$ cat src/rtl/serial_digit_adder.sv
// Digit-serial add/subtract: one DW-bit digit per clock, LSB digit first, through a
// registered carry. start/busy/done handshake; sum/cout/ovf hold until the next accepted start.
module serial_digit_adder #(
  parameter int DW = 4,
  parameter int ND = 4
) (
  input  logic             clk,
  input  logic             rst_n,
  input  logic             start,
  input  logic             mode,
  input  logic             cin,
  input  logic [DW*ND-1:0] a_in,
  input  logic [DW*ND-1:0] b_in,
  output logic             busy,
  output logic             done,
  output logic [DW*ND-1:0] sum,
  output logic             cout,
  output logic             ovf,
  output logic [1:0]       state_dbg
);

  localparam int TW = DW * ND;
  localparam int CW = (ND > 1) ? $clog2(ND) : 1;

  localparam logic [1:0] IDLE = 2'd0;
  localparam logic [1:0] RUN  = 2'd1;
  localparam logic [1:0] DONE = 2'd2;

  // Handshake: start is only a request and is sampled in IDLE alone; there is no
  // ready/queue, so a start seen in RUN or DONE is dropped. done is a one-cycle strobe.
  logic [1:0]    state;
  logic [TW-1:0] a_q;
  logic [TW-1:0] b_q;
  logic          mode_q;
  logic          carry_q;
  logic [CW-1:0] cnt;

  logic [DW-1:0] a_dig;
  logic [DW-1:0] b_dig;
  logic [DW:0]   dig_r;
  logic          last_dig;

  always_comb begin
    a_dig    = a_q[int'(cnt) * DW +: DW];
    b_dig    = b_q[int'(cnt) * DW +: DW];
    dig_r    = {1'b0, a_dig} + {1'b0, b_dig} + {{DW{1'b0}}, carry_q};
    last_dig = (cnt == CW'(ND - 1));
  end

  assign state_dbg = state;

  always_ff @(posedge clk or negedge rst_n) begin
    if (!rst_n) begin
      state   <= IDLE;
      a_q     <= '0;
      b_q     <= '0;
      mode_q  <= 1'b0;
      carry_q <= 1'b0;
      cnt     <= '0;
      busy    <= 1'b0;
      done    <= 1'b0;
      sum     <= '0;
      cout    <= 1'b0;
      ovf     <= 1'b0;
    end else begin
      case (state)
        IDLE: begin
          done <= 1'b0;
          if (start) begin
            // Subtract is a + ~b + ~borrow, so the borrow-in enters inverted as carry.
            a_q     <= a_in;
            b_q     <= mode ? ~b_in : b_in;
            mode_q  <= mode;
            carry_q <= mode ? ~cin : cin;
            cnt     <= '0;
            sum     <= '0;
            busy    <= 1'b1;
            state   <= RUN;
          end
        end
        RUN: begin
          sum[int'(cnt) * DW +: DW] <= dig_r[DW-1:0];
          carry_q <= dig_r[DW];
          if (last_dig) begin
            cnt   <= '0;
            cout  <= mode_q ? ~dig_r[DW] : dig_r[DW];
            ovf   <= (a_q[TW-1] == b_q[TW-1]) && (dig_r[DW-1] != a_q[TW-1]);
            busy  <= 1'b0;
            done  <= 1'b1;
            state <= DONE;
          end else begin
            cnt <= cnt + CW'(1);
          end
        end
        DONE: begin
          done  <= 1'b0;
          state <= IDLE;
        end
        default: begin
          busy  <= 1'b0;
          done  <= 1'b0;
          state <= IDLE;
        end
      endcase
    end
  end

endmodule
$ cat config.mk
export PLATFORM = ihp-sg13g2
export DESIGN_NAME = serial_digit_adder
export DESIGN_NICKNAME = d
export VERILOG_FILES = /design/src/rtl/serial_digit_adder.sv
export SDC_FILE = /design/constraint.sdc
export NUM_CORES = 1
export LEC_CHECK = 0
export BUFFER_PORTS_ARGS = -buffer_cell sg13g2_buf_2
export CORE_MARGIN = 20
export CORE_UTILIZATION = 55
export CTS_CLUSTER_SIZE = 8
export DETAILED_ROUTE_END_ITERATION = 10
export PLACE_DENSITY = 0.93
export SYNTH_ARGS = -nofsm -noshare
export SYNTH_HDL_FRONTEND = slang
export SYNTH_SLANG_ARGS = --single-unit
$ cat constraint.sdc
create_clock -name clk -period 1.7 [get_ports clk]
set_input_delay 0.085 -clock clk [delete_from_list [all_inputs] [get_ports clk]]
set_output_delay 0.085 -clock clk [all_outputs]
set_load 0.01 [all_outputs]
After elaboration in Yosys (flattened, before gate mapping)
Index checks and enable logic that the tools add are counted.
{"block": "totals", "wordCells": 57, "input_bits": 37, "output_inout_bits": 22, "ff_bits": 58}
{"block": "op_classes", "n_reduce_logical": 8, "n_shift": 4, "bitwise": 4, "add_sub_neg": 4, "eq_ne": 7, "mux": 19}
{"cell": "$neg 4->33", "n": 1}
{"cell": "$shift 4x33->16 const A", "n": 1}
{"cell": "$shiftx 4x33->16", "n": 1}
{"cell": "$mux 16", "n": 2}
{"cell": "$pmux 16 s2", "n": 1}
{"cell": "$shiftx 16x5->4", "n": 2}
{"cell": "$bwmux 16", "n": 1}
{"cell": "$not 16->16", "n": 1}
{"cell": "$mux 2", "n": 4}
{"cell": "$pmux 2 s2", "n": 2}
{"cell": "$reduce_and 2->1", "n": 4}
{"cell": "$mux 1", "n": 7}
{"cell": "$add 4x4->5", "n": 1}
{"cell": "$add 5x1->5", "n": 1}
{"cell": "$eq 2x2->1 const B", "n": 2}
{"cell": "$ne 2x2->1 const B", "n": 2}
{"cell": "$not 1->1", "n": 3}
{"cell": "$pmux 1 s3", "n": 1}
{"cell": "$reduce_and 3->1", "n": 1}
{"cell": "$add 2x1->2 const B", "n": 1}
{"cell": "$eq 2x1->1 const B", "n": 1}
{"cell": "$logic_not 2->1", "n": 1}
{"cell": "$pmux 1 s2", "n": 1}
{"cell": "$reduce_bool 2->1", "n": 1}
{"cell": "other kinds (3)", "n": 3}

Depth between registers and ports, before layout
Gate-level depths: netlist (run 1).
{"block": "depth", "ltp_word": 6, "mapped_depth": 9, "depth_no_buf": 7}

Worst setup path after synthesis (run 1)
Ideal clock, no wire load.
{"block": "synth_timing", "path_kind": "reg-to-reg", "startpoint": "reg cnt[1]", "endpoint": "reg ovf", "required_time_ps": 1578, "path_buffers": 2, "setup_slack_ps": 345, "period_less_slack_ps": 1355, "path_stages_with_launch": 10, "t_arrival_ps": 1233, "setup_ps": 122, "cell_sequence": "dfrbpq_1 buf_16 buf_16 mux4_1 a22oi_1 inv_1 o21ai_1 xnor2_1 or4_1 nand3_1"}
{"block": "synth_between", "elab_chain_len": 5, "elab_cells_between_ends": 8, "classes_between": "2 x add/sub; 2 x eq/ne; 2 x shift; 2 x reduce/logical"}
{"item": "start, declared", "line": "36", "rtl": "logic [CW-1:0] cnt;"}
{"item": "start signal, assigned", "line": "92", "rtl": "cnt <= cnt + CW'(1);"}
{"item": "$shiftx 16x5->4, on equally long branches", "line": "44, 45"}
{"item": "$add 4x4->5", "line": "46", "rtl": "dig_r = {1'b0, a_dig} + {1'b0, b_dig} + {{DW{1'b0}}, carry_q};"}
{"item": "$add 5x1->5", "line": "46"}
{"item": "$ne 1x1->1", "line": "87", "rtl": "ovf <= (a_q[TW-1] == b_q[TW-1]) && (dig_r[DW-1] != a_q[TW-1]);"}
{"item": "$logic_and 1x1->1", "line": "87"}
{"item": "end signal, assigned", "line": "87"}
{"item": "end, declared", "line": "18", "rtl": "output logic ovf,"}
Parallel ways exist; a longest one is shown, timed or not.
A chain may end at the register's enable or synchronous reset.

Worst setup path in the final report (run 1)
{"block": "layout_timing", "startpoint": "reg cnt[0]", "endpoint": "reg ovf"}
The elaborated chain is that of the path after synthesis.

==> results of run 1 <==
==> power by group <==
part           switching (mW)  internal (mW)  total [mW]
sequential              0.282           2.73        3.01
clock                   0.387          0.718        1.10
combinational            1.06           1.05        2.11
total                    1.73           4.49        6.22
==> area by class of cell <==
| type | count | share of cell area (%) |
|---|---|---|
| Clock inverter | 6 | 0.501 |
| Multi-Input combinational cell | 160 | 29.8 |
| Clock buffer | 17 | 6.01 |
| Inverter | 6 | 0.501 |
| Sequential cell | 58 | 43.6 |
| Timing Repair Buffer | 119 | 19.5 |
==> how the worst min path moves through the flow <==
stage	startpoint	end	slack, ps	cells after the start
2_1_floorplan	rst_n	a_q[0]	180	0
3_5_place_dp	a_in[15]	a_q[15]	280	2
5_1_grt	mode	b_q[4]	20	3
4_1_cts	b_in[11]	b_q[11]	0.6	3
6_report	mode	b_q[4]	30	3
3_3_place_gp	a_in[1]	a_q[1]	280	2
==> through the flow <==
stage	worst slack [ps]	power [mW]
after global placement	148	4.92
after global routing	25.6	6.57
final	109	6.22
after detailed placement	57.6	5.02
after floorplan	345	4.51
after CTS	57.0	6.19
==> cells in the mapped netlist <==
library cell  count
dfrbpq_1         58
o21ai_1          39
nand2_1          27
xnor2_1          23
mux2_1           17
nand3_1          15
buf_1            13
mux4_1            8
nor2_1            7
inv_1             6
a21oi_1           4
nand2b_1          4
a22oi_1           3
xor2_1            3
and2_1            2
buf_16            2
a21o_1            1
buf_8             1
nand3b_1          1
nand4_1           1
nor2b_1           1
nor3_1            1
nor3_2            1
or2_1             1
or4_1             1
==> repair_timing <==
action | in CTS | in global routing
hold endpoints to repair | 36 | 1
endpoints found under the setup margin | 0 | 2
resized for setup | 0 | 1
hold buffers | 32 | 1
setup buffers | 0 | 2
==> critical path, delay by kind of cell (launching register included) <==
family          cells  cell delay, ps
compound gates      2             290
xor+xnor            1             130
buf+inv             2             250
flops               1             320
mux                 1             180
simple gates        3             310
==> cell families (layout without fill, tap and decap cells) <==
family / count (synthesis) / after routing / share of synthesized area, %
flops: 58 / 58 / 56.5
buf+inv: 22 / 148 / 4.80
simple gates: 62 / 62 / 10.3
mux: 25 / 25 / 12.2
compound gates: 47 / 47 / 8.66
xor+xnor: 26 / 26 / 7.51
==> sequential cells by signal (all words and copies together), names as in the netlist <==
name	flops
a_q	16
b_q	16
busy	1
carry_q	1
cnt	2
cout	1
done	1
mode_q	1
ovf	1
state_dbg	2
sum	16
==> routing by layer <==
metal   track usage (%)  routed length (um)  share of wire, %  vias up
Metal4            0.182                 196               2.1        0
Metal1                -                   -                 -     1137
Metal3             10.9                3940                43       39
Metal5                0                   0                 0        -
Metal2             18.8                5110                55      951
==> impl_metrics.py, run 1 <==
metrics = {
    "setup_path": {
        "path_class": "reg2reg",
        "endpoint_kind": "flip-flop",
        "crit_required_ps": 1910,
        "cp_slowest_cell": "dfrbpq_1",
        "crit_arrival_ps": 1800,
        "cp-endpoint": "ovf",
        "critPathLaunch": "cnt[0]",
        "crit_chain": "buf_1, mux4_1, a21oi_1, nor3_2, o21ai_1, xnor2_1, buf_1, or4_1, nand3_1",
        "crit_path_start_kind": "flip-flop",
        "r2r_cells": 9,
        "path_common_cell": "buf_1",
        "reg2reg_to": "ovf",
        "r2r_slack_ps": 110,
        "max_stage_delay_ps": 320,
        "r2r-start": "cnt[0]",
        "worstPathMaxFanout": 8,
    },
    "clock_network": {
        "cts-root-buf": "buf_4",
        "cts_buffer_depth": 2,
        "clkSinkCount": 58,
        "numCtsBuffers": 17,
        "cts_tree": "done",
        "clk_pin_slew_ps": 30,
        "clk_latency_ps": 330,
        "cts_max_level": 4,
    },
    "global_route": {
        "grt_pass1_vias": 2181,
        "grtUsageTotal_pct": 7.24,
        "antenna_found_initial": 0,
        "grt_start_max_net_pins": 17,
        "grt.overflow.total": 0,
        "grt_pass1_wl_um": 14200,
    },
    "run": {
        "cap_violations": 0,
    },
    "route": {
        "viasPerCell": 5.81,
        "ant_nets": 0,
        "drt_first_pass_iters": 4,
        "num_vias": 2127,
        "routed_wl_um": 9240,
        "routedWlPerCell_um": 25.2,
        "drt_iter0_drc": 100,
        "drc": 0,
    },
    "layout": {
        "area_growth_pct": 29.7,
        "postLayoutCoreUtil_pct": 75.6,
        "diodes": 0,
        "nets": 399,
        "multi_input_area_um2": 1950,
        "final_cell_mix": "buf_2, dfrbpq_1, o21ai_1",
        "ff_latch_area_um2": 2840,
        "finalNonFillerCells": 366,
        "nFillCells": 334,
        "final_layout_size_suffix_gt1_share_pct": 21.9,
        "fin_area_um2": 6520,
        "final_common_cell": "buf_2",
    },
    "power_and_ir_drop": {
        "p_per_area_nw_per_um2": 955,
        "power.leakage_nw": 192,
        "max-vdd-ir-drop_mv": 10.1,
    },
    "outcome": {
        "status": "finished, violations left",
        "violations": "fanout limit",
    },
    "logic_synthesis": {
        "syn-cell-area_um2": 5030,
        "synthTopCellsByArea": "dfrbpq_1, o21ai_1, xnor2_1",
        "synth_top_area_share_pct": 56.5,
        "ys_ff_latch": 58,
        "synth_area_leader_cell": "dfrbpq_1",
        "syn_nets": 277,
        "ys_warn_count": 1,
        "syn_area_per_cell_um2": 20.9,
        "ys_types": 25,
        "synthCells": 240,
        "synth-seq-area-share_pct": 56.5,
    },
    "sta": {
        "worst_pin_slew_ps": 462,
        "fin_setup_tns_ps": 0,
        "finalCriticalPeriod_ps": 1590,
        "slew_viol_final": 0,
        "setup_viol": 0,
        "period_share_pct": 93.6,
        "slew-limit-headroom_pct": 81.6,
        "whs_ps": 33.1,
        "drv_fanout": 1,
        "final-hold-violation-count": 0,
        "fmax_mhz": 628,
        "fin_worst_skew_ps": 3.51,
        "rsz0062_at_grt": "no",
    },
    "die": {
        "fp.coreArea_um2": 8620,
        "dieWidth_um": 136,
        "initial_core_util_pct": 58.3,
        "rows": 24,
        "io_pins": 59,
        "chipHeight_um": 136,
        "tap_cells": 0,
        "die-area_um2": 18400,
    },
    "place": {
        "place.gp.congestion": 0.512,
        "dp_cells": 308,
        "placed_area_um2": 5540,
        "io_buffers": 58,
        "dp.final_hpwl_um": 6830,
    },
    "hold_path": {
        "hp-class": "in2reg",
    },
}
No activity file was read; power rests on OpenSTA's default activity.
==> run 2: changes to the inputs <==
--- a/config.mk
+++ b/config.mk
@@ -10,7 +10,7 @@
 export CORE_UTILIZATION = 55
 export CTS_CLUSTER_SIZE = 8
 export DETAILED_ROUTE_END_ITERATION = 10
-export PLACE_DENSITY = 0.93
+export PLACE_DENSITY = 0.87
 export SYNTH_ARGS = -nofsm -noshare
 export SYNTH_HDL_FRONTEND = slang
 export SYNTH_SLANG_ARGS = --single-unit
==> impl_metrics.py, run 2 (synthesis results as in run 1) <==
metrics = {
    "layout": {
        "nets": 398,
        "largest_registers": "a_q x16, b_q x16, sum x16",
        "final_layout_size_suffix_gt1_share_pct": 22.2,
        "final_cell_mix": "buf_2, dfrbpq_1, o21ai_1",
        "multi_input_area_um2": 1950,
        "final_common_cell": "buf_2",
        "area_growth_pct": 29.7,
        "nFillCells": 354,
        "diodes": 0,
        "ff_latch_area_um2": 2840,
        "fin_area_um2": 6520,
    },
    "sta": {
        "worst_pin_slew_ps": 571,
        "setup_viol": 0,
        "fmax_mhz": 637,
        "drv_fanout": 1,
        "fin_setup_tns_ps": 0,
        "slew-limit-headroom_pct": 77.2,
        "fin_worst_skew_ps": 4.80,
        "finalCriticalPeriod_ps": 1570,
        "period_share_pct": 92.4,
        "slew_viol_final": 0,
        "final-hold-violation-count": 0,
        "rsz0062_at_grt": "no",
    },
    "route": {
        "wl_metal4_um": 200,
        "num_vias": 2111,
        "drt_first_pass_iters": 4,
        "routedWlPerCell_um": 25.9,
        "wl_metal2_um": 5200,
        "drt_iter0_drc": 151,
        "metal3_length_um": 4050,
        "viasPerCell": 5.78,
        "ant_nets": 0,
        "drc": 0,
        "routed_wl_um": 9470,
    },
    "setup_path": {
        "r2r_slack_ps": 130,
        "reg2reg_to": "ovf",
        "path_class": "reg2reg",
        "endpoint_kind": "flip-flop",
        "crit_path_start_kind": "flip-flop",
        "critPathLaunch": "cnt[0]",
        "r2r_cells": 9,
        "crit_arrival_ps": 1780,
        "crit_required_ps": 1910,
        "r2r-start": "cnt[0]",
        "worstPathMaxFanout": 6,
    },
    "global_route": {
        "grt_start_max_net_pins": 17,
        "grt_pass1_vias": 2221,
        "grtUsageTotal_pct": 7.51,
        "antenna_found_initial": 0,
        "grt.overflow.total": 0,
        "grt_pass1_wl_um": 14700,
    },
    "die": {
        "io_pins": 59,
        "fp.coreArea_um2": 8620,
        "rows": 24,
        "initial_core_util_pct": 58.3,
        "die-area_um2": 18400,
        "dieWidth_um": 136,
        "chipHeight_um": 136,
        "tap_cells": 0,
    },
    "place": {
        "dp.final_hpwl_um": 7100,
        "place.gp.congestion": 0.512,
        "placed_area_um2": 5530,
        "io_buffers": 58,
    },
    "power_and_ir_drop": {
        "max-vdd-ir-drop_mv": 7.46,
        "p_per_area_nw_per_um2": 964,
        "power.leakage_nw": 188,
    },
    "outcome": {
        "violations": "fanout limit",
        "status": "finished, violations left",
    },
    "clock_network": {
        "cts-root-buf": "buf_4",
        "clkSinkCount": 58,
        "clk_pin_slew_ps": 30,
        "numCtsBuffers": 17,
        "clk_latency_ps": 330,
        "cts_buffer_depth": 2,
        "cts_max_level": 4,
        "cts_tree": "done",
    },
    "hold_path": {
        "hold_depth": 3,
        "hp-start": "mode",
        "min_to": "b_q[1]",
        "hp-class": "in2reg",
    },
    "run": {
        "cap_violations": 0,
    },
}
-- run 2: cell types whose count changed in the layout (fill, tap and decap cells not counted), sizes merged --
cell / before / now
buf: 103 / 102
-- run 2: report_power, final --
part	internal (mW)	switching [mW]
combinational	1.07	1.12
clock	0.718	0.386
sequential	2.73	0.267
-- run 2: worst max-delay path: stages (launching register included) --
cell and delay [ps]:
dfrbpq_2 240, buf_1 160, mux4_1 210, a21oi_1 170, nor3_2 70, o21ai_1 150
xnor2_1 120, buf_2 110, or4_1 190, nand3_1 40
-- run 2: cell type report --
| type | count | share of cell area (%) |
|---|---|---|
| inverter | 6 | 0.501 |
| sequential | 58 | 43.6 |
| timing repair buffer | 118 | 19.5 |
| clock inverter | 6 | 0.501 |
| clock buffer | 17 | 6.01 |
| multi-input combinational | 160 | 29.8 |
-- run 2: what timing repair did --
action	CTS	global route
setup endpoints to repair	0	3
setup buffers	0	2
hold endpoints to repair	36	0
resized for setup	0	3
hold buffers	33	0
-- run 2: metrics by stage --
step	hold WS (ps)	std cells	util [%]	total power [mW]	setup WS (ps)
after global placement	274	307	64.1	4.94	172
after CTS	1.53	363	75.3	6.22	92.2
final	12.1	365	75.6	6.29	130
after floorplan	182	240	-	4.51	345
after detailed placement	275	307	64.1	5.05	99.3
after global routing	2.74	365	75.6	6.61	36.0
-- run 2: worst max-delay path by stage --
stage	to	cells after the start	slack [ps]
after floorplan	ovf	9	350
after global placement	ovf	8	170
after detailed placement	ovf	8	100
after CTS	ovf	8	90
after global routing	ovf	9	40
final	ovf	9	130
-- run 2: routing by layer --
layer	vias up	track usage, %	part of all wire, %
Metal1	1135	-	-
Metal2	941	19.3	55
Metal3	31	11.6	43
Metal4	4	0.156	2.1
Metal5	-	0	0.18
==> run 3: changes to the inputs <==
--- a/config.mk
+++ b/config.mk
@@ -10,6 +10,7 @@
 export CORE_UTILIZATION = 55
 export CTS_CLUSTER_SIZE = 8
 export DETAILED_ROUTE_END_ITERATION = 10
+export MAX_ROUTING_LAYER = Metal4
 export PLACE_DENSITY = 0.87
 export SYNTH_ARGS = -nofsm -noshare
 export SYNTH_HDL_FRONTEND = slang
==> impl_metrics.py, run 3 (synthesis results as in run 1) <==
metrics = {
    "outcome": {
        "status": "finished, violations left",
        "violations": "fanout limit",
    },
    "route": {
        "num_vias": 2113,
        "drt_first_pass_iters": 4,
        "wl_metal2_um": 5160,
        "wl_metal4_um": 256,
        "drt_iter0_drc": 191,
        "ant_nets": 0,
        "routedWlPerCell_um": 26.0,
        "routed_wl_um": 9510,
        "viasPerCell": 5.77,
        "metal3_length_um": 4100,
        "drc": 0,
    },
    "run": {
        "cap_violations": 0,
    },
    "layout": {
        "area_growth_pct": 30.0,
        "final_cell_mix": "buf_2, dfrbpq_1, o21ai_1",
        "diodes": 0,
        "ff_latch_area_um2": 2840,
        "nFillCells": 352,
        "nets": 399,
        "final_layout_size_suffix_gt1_share_pct": 22.1,
        "multi_input_area_um2": 1950,
        "final_common_cell": "buf_2",
        "largest_registers": "a_q x16, b_q x16, sum x16",
    },
    "sta": {
        "rsz0062_at_grt": "no",
        "fmax_mhz": 638,
        "finalCriticalPeriod_ps": 1570,
        "setup_viol": 0,
        "fin_worst_skew_ps": 4.71,
        "final-hold-violation-count": 0,
        "period_share_pct": 92.3,
        "fin_setup_tns_ps": 0,
        "drv_fanout": 1,
        "whs_ps": 66.3,
        "worst_pin_slew_ps": 542,
        "slew-limit-headroom_pct": 78.4,
        "slew_viol_final": 0,
    },
    "clock_network": {
        "cts_buffer_depth": 2,
        "numCtsBuffers": 17,
        "cts_max_level": 4,
        "cts-root-buf": "buf_4",
        "clk_latency_ps": 330,
        "clk_pin_slew_ps": 30,
        "clkSinkCount": 58,
        "cts_tree": "done",
    },
    "global_route": {
        "grt.overflow.total": 0,
        "grt_start_max_net_pins": 17,
        "grt_pass1_wl_um": 14700,
        "grt_pass1_vias": 2226,
        "grtUsageTotal_pct": 10.5,
        "antenna_found_initial": 0,
    },
    "die": {
        "io_pins": 59,
        "tap_cells": 0,
        "die-area_um2": 18400,
        "initial_core_util_pct": 58.3,
        "dieWidth_um": 136,
        "chipHeight_um": 136,
        "fp.coreArea_um2": 8620,
        "rows": 24,
    },
    "setup_path": {
        "crit_arrival_ps": 1780,
        "critPathLaunch": "cnt[0]",
        "path_class": "reg2reg",
        "r2r-start": "cnt[0]",
        "worstPathMaxFanout": 6,
        "endpoint_kind": "flip-flop",
        "max_stage_delay_ps": 240,
        "cp_slowest_cell": "dfrbpq_2",
        "crit_chain": "buf_1, mux4_1, a21oi_1, nor3_2, o21ai_1, xnor2_1, buf_2, or4_1, nand3_1",
        "crit_path_start_kind": "flip-flop",
        "crit_required_ps": 1910,
    },
    "power_and_ir_drop": {
        "finalPower_mw": 6.27,
        "p_per_area_nw_per_um2": 960,
        "max-vdd-ir-drop_mv": 7.44,
        "power.leakage_nw": 187,
    },
    "hold_path": {
        "hp-start": "start",
        "hp-class": "in2reg",
    },
    "place": {
        "io_buffers": 58,
        "place.gp.congestion": 0.633,
        "dp.final_hpwl_um": 7100,
    },
}
## run 3: cell types whose count changed in the layout (fill, tap and decap cells not counted), sizes merged
cell / before / now
dlygate4sd3: 33 / 34
## run 3: layer usage
metal	vias to the layer above	share of wire (%)	global-route usage [%]
Metal2	939	54	19.3
Metal3	37	43	11.6
Metal5	-	0	-
Metal1	1137	-	-
Metal4	0	2.7	0.156
## run 3: final timing paths
path / cells after the start / slack (ps) / end
max: 9 / 130 / ovf
min: 3 / 70 / busy
max reg2reg: 9 / 130 / ovf
min reg2reg: 2 / 280 / b_q[3]
max in group asynchronous: 4 / 830 / a_q[12]
min in group asynchronous: 2 / 350 / b_q[8]
## run 3: final cells by class
class                   instances  share of cell area [%]
flip-flops and latches         58                    43.5
multi-input cells             160                    29.8
clock buffers                  17                    6.00
clock inverters                 6                   0.500
inverters                       6                   0.500
repair buffers                119                    19.7
## run 3: stage by stage
step           utilization [%]  instance area (um^2)  cells  setup slack (ps)
6_report                  75.8                  6540    366               132
5_1_grt                   75.8                  6540    366              35.9
4_1_cts                   75.3                  6490    363              92.2
3_5_place_dp              64.1                  5530    307              99.3
3_3_place_gp              64.1                  5530    307               172
2_1_floorplan                -                  5030    240               345
## run 3: timing repair
action / 4_1_cts / 5_1_grt
hold buffers: 33 / 1
setup buffers: 0 / 2
endpoints found under the hold margin: 36 / 1
gates resized for setup: 0 / 3
setup endpoints to repair: 0 / 3
## run 3: report_power, final
part           switching, mW  internal [mW]  total [mW]
clock                  0.387          0.718        1.10
combinational           1.10           1.07        2.17
sequential             0.267           2.73        3.00
## run 3: worst max-delay path, delay by kind of cell (launching register included)
kind / cells / cell delay [ps]
flip-flops: 1 / 240
multiplexers: 1 / 210
AO/OA/AOI/OAI: 2 / 320
XOR/XNOR: 1 / 120
AND/OR/NAND/NOR: 3 / 290
buffers and inverters: 2 / 260
